--- config.mk ---
export PLATFORM = asap7
export DESIGN_NAME = serial_sub_ctrl
export DESIGN_NICKNAME = d
export VERILOG_FILES = /design/src/rtl/serial_sub_pkg.sv /design/src/rtl/full_sub_cell.sv /design/src/rtl/half_sub_cell.sv /design/src/rtl/serial_sub_ctrl.sv
export SDC_FILE = /design/constraint.sdc
export NUM_CORES = 1
export LEC_CHECK = 0
export BUFFER_PORTS_ARGS = -buffer_cell BUFx2_ASAP7_75t_R
export CORE_ASPECT_RATIO = 1.5
export CORE_UTILIZATION = 39
export CORNER = BC
export DETAILED_ROUTE_END_ITERATION = 10
export SKIP_LAST_GASP = 1
export SYNTH_ARGS = -nofsm -noshare
export SYNTH_HDL_FRONTEND = slang
export SYNTH_HIERARCHICAL = 1
export SYNTH_MINIMUM_KEEP_SIZE = 0
export SYNTH_SLANG_ARGS = --single-unit
export TNS_END_PERCENT = 30
--- constraint.sdc ---
# times in ps, capacitances in fF
create_clock -name clk -period 190 [get_ports clk]
set_input_delay 19 -clock clk [delete_from_list [all_inputs] [get_ports clk]]
set_output_delay 19 -clock clk [all_outputs]
set_load 10 [all_outputs]
--- src/rtl/serial_sub_pkg.sv ---
// Shared types and helpers for the bit-serial subtractor controller.
package serial_sub_pkg;

    typedef enum logic [1:0] {
        IDLE = 2'd0,
        RUN  = 2'd1,
        DONE = 2'd2
    } state_t;

    // Ceiling log2, never below 1 so a 2-bit operand still gets a 1-bit counter.
    function automatic int clog2(input int value);
        int r;
        int v;
        r = 0;
        v = value - 1;
        while (v > 0) begin
            r = r + 1;
            v = v >> 1;
        end
        return (r < 1) ? 1 : r;
    endfunction

endpackage

--- src/rtl/full_sub_cell.sv ---
// One-bit full subtractor built from two half subtractors and an OR of their borrows.
module full_sub_cell (
    input  logic a,
    input  logic b,
    input  logic bin,
    output logic d,
    output logic bout
);

    logic d1;
    logic b1;
    logic b2;

    half_sub_cell u_hs0 (
        .a    (a),
        .b    (b),
        .d    (d1),
        .bout (b1)
    );

    half_sub_cell u_hs1 (
        .a    (d1),
        .b    (bin),
        .d    (d),
        .bout (b2)
    );

    assign bout = b1 | b2;

endmodule

--- src/rtl/half_sub_cell.sv ---
// One-bit half subtractor: d = a - b, bout set when a borrow is needed.
module half_sub_cell (
    input  logic a,
    input  logic b,
    output logic d,
    output logic bout
);

    assign d    = a ^ b;
    assign bout = ~a & b;

endmodule

--- src/rtl/serial_sub_ctrl.sv ---
// Bit-serial N-bit subtractor: latches operands on start, feeds one full-subtractor
// cell LSB-first, then presents the difference and final borrow with a done pulse.
module serial_sub_ctrl
    import serial_sub_pkg::*;
#(
    parameter int WIDTH = 8
) (
    input  logic             clk,
    input  logic             rst_n,
    input  logic             start,
    input  logic [WIDTH-1:0] a,
    input  logic [WIDTH-1:0] b,
    output logic             busy,
    output logic             done,
    output logic [WIDTH-1:0] diff,
    output logic             borrow_out
);

    localparam int CW = clog2(WIDTH);

    state_t           state_reg, state_next;
    logic [WIDTH-1:0] opa_reg, opa_next;
    logic [WIDTH-1:0] opb_reg, opb_next;
    logic [WIDTH-1:0] result_reg, result_next;
    logic [WIDTH-1:0] diff_reg, diff_next;
    logic [CW-1:0]    cnt_reg, cnt_next;
    logic             borrow_reg, borrow_next;
    logic             borrow_out_reg, borrow_out_next;
    logic             busy_reg, busy_next;
    logic             done_reg, done_next;
    logic             cell_d;
    logic             cell_bout;

    full_sub_cell u_cell (
        .a    (opa_reg[0]),
        .b    (opb_reg[0]),
        .bin  (borrow_reg),
        .d    (cell_d),
        .bout (cell_bout)
    );

    always_ff @(posedge clk or negedge rst_n) begin
        if (!rst_n) begin
            state_reg      <= IDLE;
            opa_reg        <= '0;
            opb_reg        <= '0;
            result_reg     <= '0;
            diff_reg       <= '0;
            cnt_reg        <= '0;
            borrow_reg     <= 1'b0;
            borrow_out_reg <= 1'b0;
            busy_reg       <= 1'b0;
            done_reg       <= 1'b0;
        end else begin
            state_reg      <= state_next;
            opa_reg        <= opa_next;
            opb_reg        <= opb_next;
            result_reg     <= result_next;
            diff_reg       <= diff_next;
            cnt_reg        <= cnt_next;
            borrow_reg     <= borrow_next;
            borrow_out_reg <= borrow_out_next;
            busy_reg       <= busy_next;
            done_reg       <= done_next;
        end
    end

    always_comb begin
        state_next      = state_reg;
        opa_next        = opa_reg;
        opb_next        = opb_reg;
        result_next     = result_reg;
        diff_next       = diff_reg;
        cnt_next        = cnt_reg;
        borrow_next     = borrow_reg;
        borrow_out_next = borrow_out_reg;

        case (state_reg)
            IDLE: begin
                if (start) begin
                    state_next  = RUN;
                    opa_next    = a;
                    opb_next    = b;
                    borrow_next = 1'b0;
                    cnt_next    = '0;
                    result_next = '0;
                end
            end
            RUN: begin
                result_next = {cell_d, result_reg[WIDTH-1:1]};
                opa_next    = opa_reg >> 1;
                opb_next    = opb_reg >> 1;
                borrow_next = cell_bout;
                if (cnt_reg == CW'(WIDTH - 1)) begin
                    // Last bit: publish the completed word and its borrow together.
                    state_next      = DONE;
                    diff_next       = result_next;
                    borrow_out_next = cell_bout;
                end else begin
                    cnt_next = cnt_reg + CW'(1);
                end
            end
            DONE: begin
                state_next = IDLE;
            end
            default: begin
                state_next = IDLE;
            end
        endcase

        busy_next = (state_next == RUN);
        done_next = (state_next == DONE);
    end

    assign busy       = busy_reg;
    assign done       = done_reg;
    assign diff       = diff_reg;
    assign borrow_out = borrow_out_reg;

endmodule

==> results of run 1 <==
-- per-layer routing --
| metal | wire (um) | vias to the layer above | GRT usage |
|---|---|---|---|
| M7 | 0 | - | 0 |
| M6 | 0 | 0 | 0 |
| M5 | 17 | 0 | 0.0227 |
| M4 | 35 | 16 | 0.0242 |
| M3 | 245 | 67 | 0.119 |
| M2 | 177 | 1042 | 0.111 |
| M1 | - | 709 | - |
-- worst paths after layout --
path,from,end,slack [ps]
worst min-delay path,start,cnt_reg[2]$_DFFE_PN0P_,1
worst max-delay path,done$_DFF_PN0_,done,14
max in group asynchronous,rst_n,cnt_reg[0]$_DFFE_PN0P_,156
min in group asynchronous,rst_n,diff[0]$_DFFE_PN0P_,9
worst max register to register,cnt_reg[0]$_DFFE_PN0P_,diff[1]$_DFFE_PN0P_,19
worst min register to register,opa_reg[5]$_DFFE_PN0P_,opa_reg[5]$_DFFE_PN0P_,40
-- cells in the final DEF, fill, tap and decap left out, types with 3 or more instances in the layout --
cell         Yosys  final
TIEHIx1          1     38
OAI21x1          3      3
BUFx3            3      5
NAND2x1          9      9
BUFx2            3     39
INVx1           34     34
OA211x2         14     14
OR3x1           14     14
AO22x1           5      5
OA21x2           9      9
AND2x2           3      3
OAI22x1          7      7
DFFASRHQNx1     38     38
AOI21x1         14     14
-- stage by stage --
stage / cell area (um^2) / instances / util
2_1_floorplan: 30.0 / 218 / -
3_3_place_gp: 33.4 / 318 / 0.471
3_5_place_dp: 33.4 / 318 / 0.471
4_1_cts: 34.1 / 327 / 0.480
5_1_grt: 34.4 / 331 / 0.484
6_report: 34.4 / 331 / 0.484
-- power breakdown --
part           switching, mW  internal [mW]  total [mW]
logic                  0.601          0.474        1.08
clock network          0.112         0.0465       0.159
registers              0.113          0.520       0.633
total                  0.826           1.04        1.87
-- area by class of cell --
cell class                 instances  share of cell area
tie                               38              0.0484
clock buffer                       5              0.0106
inverter                          36              0.0501
tap                               76              0.0645
sequential                        38               0.419
clock inverter                     3             0.00722
multi-input combinational         95               0.311
timing repair buffer              40              0.0891
-- kinds of logic after synthesis --
kind of cell,Yosys count
XOR/XNOR,2
buffers and inverters,47
AND/OR/NAND/NOR,35
AO/OA/AOI/OAI,58
flip-flops,38
other,1
-- tightest hold or removal path, stage by stage --
cell and delay [ps]:
BUFx2 11, AND2x2 18, OAI22x1 7
==> reports/summary.txt, run 1 <==
DP Wirelength - 329 um
First-pass GRT wire length - 788 um
Max Clk Rate - 5690 MHz
Stages on worst setup path - 3
Post-CTS setup buffer count - 0
CP cell instances - BUFx3 -> INVx8 -> BUFx2
Gpl congestion - 0.497
Share of layout cells above drive strength 1 - 0.322
Critical path endpoint category - output port
Pins Over Slew Limit - 0
Period utilization - 0.925
Hold depth - 3
Clock skew - 3.83 ps
Area delta synth->final - 20.9%
Post-synth ARST share - 1.00
Most frequent cell after synthesis - DFFASRHQNx1
Most instantiated cells after synthesis - 38 x DFFASRHQNx1, 34 x INVx1, 14 x AOI21x1, 14 x OA211x2, 14 x OR3x1
Post-synth top area cell - DFFASRHQNx1
Largest cells by area after synthesis - DFFASRHQNx1 51%, AOI21x1 5.7%, OA211x2 5.7%
Final setup viols - 0
Critical path startpoint category - flop
Final WL - 475 um
Max_cap viols - 0
Initial DRC Count - 63
Crit path largest cell delay - 44 ps
RSZ-0062 raised after global routing - false
Initial Util - 0.400
IR drop worst, VDD - 8760 uV
Count of final hold-check violations - 0
Post-route ant nets - 0
Die Y - 12.5 um
DR vias/cell - 5.54
WP data arrival - 157 ps
Crit path time final - 176 ps
Sequential area share after synthesis - 0.507
Post-cts gate resize count - 0
TritonRoute pass-1 iters - 3
FF+latch area - 14.4 um^2
Multi-input combinational cell area - 10.7 um^2
Synthesized area per cell - 0.157 um^2
Setup Crit Path Kind - reg -> out
Warnings, synthesis - 35
Buf+Inv Stages, Crit Path - 3
Critical Path RT - 171 ps
Root buffer cell - BUFx2
# fillers - 397
Compound-cell area share of the yosys netlist - 0.240
Core area - 70.9 um^2
H-tree Lvls - 2
Crit path max fanout - 19
GRT Residual Overflow - 0
Count of port buffers added during placement - 29
# DRC - 0
Power per Cell Area - 54300 mW/mm^2
All-layer global routing usage - 0.0565
Simple-gate share of the synthesized area - 0.123
Post-synth top flop - DFFASRHQNx1
Post-synthesis instance total - 181
Die area - 112 um^2
Largest family of logic cells by synthesized area - compound AO/OA/AOI/OAI gates
Final hold slack - 1.28 ps
Post-synthesis xor/xnor area fraction - 0.0123
Worst hold path type - in -> reg
Outcome - finished, final reports clean
Pre-CTS setup slack - 24.7 ps
Adder-Cell Fraction of Synth Area - 0
IO Pins - 30
Clk sink count - 38
Largest net degree at the start of global routing - 39
Hold-fix buffers at CTS - 1
Final Power - 1.87 mW
Antenna cell count - 0
Vias in the first global route - 1767
Seq cells post-synth - 38
Post-synth cell types - 28
Static leakage - 14.5 nW
Worst slew margin - 0.619
Num rows - 38
Via count - 1834
R2R depth - 3
Clock transition at path regs - 28 ps
Synth top area share - 0.507
PnR worst setup slack - 14.3 ps
Width of the die - 8.97 um
CTS tree - built
Wire length per cell - 1.44 um
TritonCTS Buffers - 5
Critical path's slowest cell - DFFASRHQNx1
Setup TNS - 0 ps
Least-Margin Pin Slew - 122 ps
Syn Std Cell Area - 28.4 um^2
Crit path max-delay family - buffers and inverters
# nets final - 273
Max clock buf depth - 2
Worst skew pair latency - 40 ps
No activity file was read; power rests on OpenSTA's default activity.
==> run 2, diff against run 1 <==
==> constraint.sdc (replaced) <==
# times in ps, capacitances in fF
create_clock -name clk -period 190 [get_ports clk]
set_input_delay 38 -clock clk [delete_from_list [all_inputs] [get_ports clk]]
set_output_delay 38 -clock clk [all_outputs]
set_load 10 [all_outputs]
==> reports/summary.txt, run 2 (same netlist as run 1, synthesis figures left out) <==
Outcome - finished, final reports clean
Clk sink count - 38
Critical path endpoint category - output port
Antenna cell count - 0
Wire length per cell - 1.44 um
IR drop worst, VDD - 8770 uV
TritonCTS Buffers - 5
Critical Path RT - 152 ps
Crit path max fanout - 19
Post-route ant nets - 0
CTS tree - built
Width of the die - 8.97 um
RSZ-0062 raised after global routing - false
Post-CTS setup buffer count - 0
Count of final hold-check violations - 0
Setup slack, reg-to-reg - 19 ps
All-layer global routing usage - 0.0563
Reg-to-Reg Start - cnt_reg[0]$_DFFE_PN0P_
Largest net degree at the start of global routing - 39
Least-Margin Pin Slew - 121 ps
H-tree Lvls - 2
R2R depth - 3
Final WL - 470 um
Initial Util - 0.400
Final setup viols - 0
Hold-fix buffers at CTS - 0
TritonRoute pass-1 iters - 3
Count of port buffers added during placement - 29
Root buffer cell - BUFx2
Num rows - 38
Pins Over Slew Limit - 0
Clock transition at path regs - 29 ps
Static leakage - 14.5 nW
Initial DRC Count - 55
Worst hold path type - in -> async
Max Clk Rate - 5470 MHz
Max clock buf depth - 2
Critical path startpoint category - flop
WP data arrival - 145 ps
Crit path time final - 183 ps
IO Pins - 30
RR Endpoint - diff[1]$_DFFE_PN0P_
DP Wirelength - 329 um
Period utilization - 0.963
Setup Crit Path Kind - reg -> out
Max_cap viols - 0
Gpl congestion - 0.497
First-pass GRT wire length - 784 um
Clock skew - 3.83 ps
Area delta synth->final - 20.0%
Worst slew margin - 0.623
Share of layout cells above drive strength 1 - 0.308
Commonest non-fill, non-tap cells in the layout - 38 x DFFASRHQNx1, 38 x TIEHIx1, 34 x INVx1
Placed cells - 318
Core area - 70.9 um^2
GRT Residual Overflow - 0
Worst skew pair latency - 40 ps
Via count - 1802
Power per Cell Area - 54900 mW/mm^2
Die Y - 12.5 um
Setup TNS - 0 ps
# DRC - 0
Post-cts gate resize count - 1
DR vias/cell - 5.53
# nets final - 268
Die area - 112 um^2
Vias in the first global route - 1761
Post-Layout Cell Count - 326
-- run 2: per-layer routing --
metal	up-vias	routed length, um	global-route usage
M1	699	-	-
M2	1019	171	0.110
M3	68	241	0.118
M4	16	40	0.0246
M5	0	17	0.0227
M6	0	0	0
M7	-	0	0
-- run 2: how the worst max path moves through the flow --
stage	start	slack, ps	depth (start not counted)	to
floorplan	busy$_DFF_PN0_	27	5	opa_reg[3]$_DFFE_PN0P_
global placement	cnt_reg[0]$_DFFE_PN0P_	28	3	diff[0]$_DFFE_PN0P_
detailed placement	cnt_reg[0]$_DFFE_PN0P_	25	3	diff[1]$_DFFE_PN0P_
CTS	done$_DFF_PN0_	0.9	3	done
global route	done$_DFF_PN0_	0.3	3	done
finish	done$_DFF_PN0_	7	3	done
-- run 2: layout make-up --
| type | count | area [um^2] |
|---|---|---|
| fillers | 396 | 36.8 |
| tie cells | 38 | 1.66 |
| repair buffers | 35 | 2.80 |
| well taps | 76 | 2.22 |
| clock buffers | 5 | 0.365 |
| multi-input cells | 95 | 10.7 |
| clock inverters | 3 | 0.248 |
| flip-flops and latches | 38 | 14.4 |
| inverters | 36 | 1.72 |
-- run 2: report_power, final --
group	leakage [nW]	switching [mW]	internal [mW]	total, mW
clock network	0.397	0.112	0.0465	0.159
registers	4.38	0.114	0.520	0.633
logic	9.68	0.601	0.478	1.08
total	14.5	0.827	1.04	1.87
-- run 2: critical path, cell delays in order (launching register included) --
cell         delay [ps]
DFFASRHQNx1          47
BUFx6f               21
INVx8                12
BUFx4f               21
-- run 2: metrics by stage --
stage | worst slack, ps | instance area (um^2) | hold WS [ps] | util | power (mW)
after floorplan | 26.9 | 30.0 | 21.1 | - | 1.64
after global placement | 28.5 | 33.4 | 38.5 | 0.471 | 1.72
after detailed placement | 24.7 | 33.4 | 38.8 | 0.471 | 1.72
after CTS | 0.903 | 34.0 | 17.3 | 0.479 | 1.88
after global routing | 0.268 | 34.1 | 18.0 | 0.481 | 1.94
final | 7.04 | 34.1 | 16.6 | 0.481 | 1.87
==> run 3, diff against run 2 <==
Settings changed: SLEW_MARGIN set to 20.
Clock period 190 ps to 223 ps, I/O delays scaled along.
==> reports/summary.txt, run 3 (same netlist as run 1, synthesis figures left out) <==
CTS tree - built
Area delta synth->final - 18.5%
Width of the die - 8.97 um
IO Pins - 30
Crit path max fanout - 19
Setup Crit Path Kind - reg -> out
DR vias/cell - 5.48
Clk sink count - 38
R2R depth - 3
Final instance area - 33.7 um^2
WP data arrival - 170 ps
Clock skew - 3.44 ps
M2 wire length - 174 um
Crit path max-delay family - flip-flops
GRT Residual Overflow - 0
Setup TNS - 0 ps
Critical path endpoint category - output port
Static leakage - 14.0 nW
Share of layout cells above drive strength 1 - 0.300
CP cell instances - INVx8 -> BUFx2
Final WL - 463 um
Outcome - finished, final reports clean
Count of final hold-check violations - 0
# DRC - 0
Max clock buf depth - 2
CP Launch Point - done$_DFF_PN0_
Root buffer cell - BUFx2
Buf+Inv Stages, Crit Path - 2
M4 routed WL - 38 um
IR drop worst, VDD - 8170 uV
Gpl congestion - 0.503
Initial DRC Count - 28
Count of port buffers added during placement - 29
TritonCTS Buffers - 5
H-tree Lvls - 2
Worst skew pair latency - 40 ps
Die area - 112 um^2
All-layer global routing usage - 0.0546
RR Endpoint - opa_reg[0]$_DFFE_PN0P_
Via count - 1769
# nets final - 265
Post-CTS setup buffer count - 0
First-pass GRT wire length - 767 um
Post-cts gate resize count - 0
Wire length per cell - 1.43 um
Post-route ant nets - 0
Final setup viols - 0
Vias in the first global route - 1704
Max Clk Rate - 4660 MHz
Max_cap viols - 0
Core area - 70.9 um^2
Die Y - 12.5 um
Largest net degree at the start of global routing - 39
Worst hold path type - in -> async
Critical Path RT - 178 ps
Pins Over Slew Limit - 0
Setup slack, reg-to-reg - 33 ps
M3 Wirelength - 235 um
Initial Util - 0.400
Period utilization - 0.962
Num rows - 38
Clock transition at path regs - 29 ps
Critical path's slowest cell - DFFASRHQNx1
Worst slew margin - 0.615
Crit path time final - 214 ps
Stages on worst setup path - 2
Placed cell area - 33.1 um^2
Critical path startpoint category - flop
RSZ-0062 raised after global routing - false
Reg-to-Reg Start - done$_DFF_PN0_
Antenna cell count - 0
Least-Margin Pin Slew - 123 ps
Crit path largest cell delay - 75 ps
DP Wirelength - 324 um
TritonRoute pass-1 iters - 3
Power per Cell Area - 46500 mW/mm^2
Critical Path End - done
Commonest non-fill, non-tap cells in the layout - 38 x DFFASRHQNx1, 38 x TIEHIx1, 34 x INVx1, 34 x BUFx2
Hold-fix buffers at CTS - 0
-- run 3: through the flow --
step	util	cells	hold slack [ps]	power, mW	worst slack, ps
global placement	0.466	315	39.1	1.44	40.5
detailed placement	0.466	315	39.3	1.45	38.3
floorplan	-	218	27.7	1.40	59.9
CTS	0.475	323	24.0	1.58	7.41
global route	0.475	323	23.8	1.62	2.52
finish	0.475	323	22.7	1.57	8.52
-- run 3: report_power, final --
group | total, mW | switching [mW] | internal (mW)
clock network | 0.137 | 0.0968 | 0.0397
registers | 0.553 | 0.110 | 0.443
logic | 0.877 | 0.491 | 0.387
-- run 3: area by class of cell --
type                    instances  area, um^2
inverters                      36        1.72
clock inverters                 3       0.248
flip-flops and latches         38        14.4
well taps                      76        2.22
clock buffers                   5       0.365
tie cells                      38        1.66
repair buffers                 32        2.38
fillers                       386        37.3
multi-input cells              95        10.7
-- run 3: routing by layer --
| layer | global-route usage | up-vias | part of all wire |
|---|---|---|---|
| M1 | - | 693 | - |
| M2 | 0.112 | 990 | 0.38 |
| M3 | 0.113 | 69 | 0.51 |
| M4 | 0.0238 | 17 | 0.082 |
| M5 | 0.0197 | 0 | 0.032 |
| M6 | 0 | 0 | 0 |
| M7 | 0 | - | 0 |
-- run 3: worst reg2reg max path: cells and delay by family, from the launching register on --
family | cells | stage delay (ps)
AO/OA/AOI/OAI | 3 | 101
flip-flops | 1 | 75
-- run 3: worst min path at each step --
stage | from | endpoint | depth (start not counted)
CTS | rst_n | diff[1]$_DFFE_PN0P_ | 1
floorplan | rst_n | borrow_out$_DFFE_PN0P_ | 0
finish | rst_n | diff[1]$_DFFE_PN0P_ | 1
global route | rst_n | diff[1]$_DFFE_PN0P_ | 1
detailed placement | opa_reg[2]$_DFFE_PN0P_ | opa_reg[2]$_DFFE_PN0P_ | 1
global placement | opb_reg[1]$_DFFE_PN0P_ | opb_reg[1]$_DFFE_PN0P_ | 1
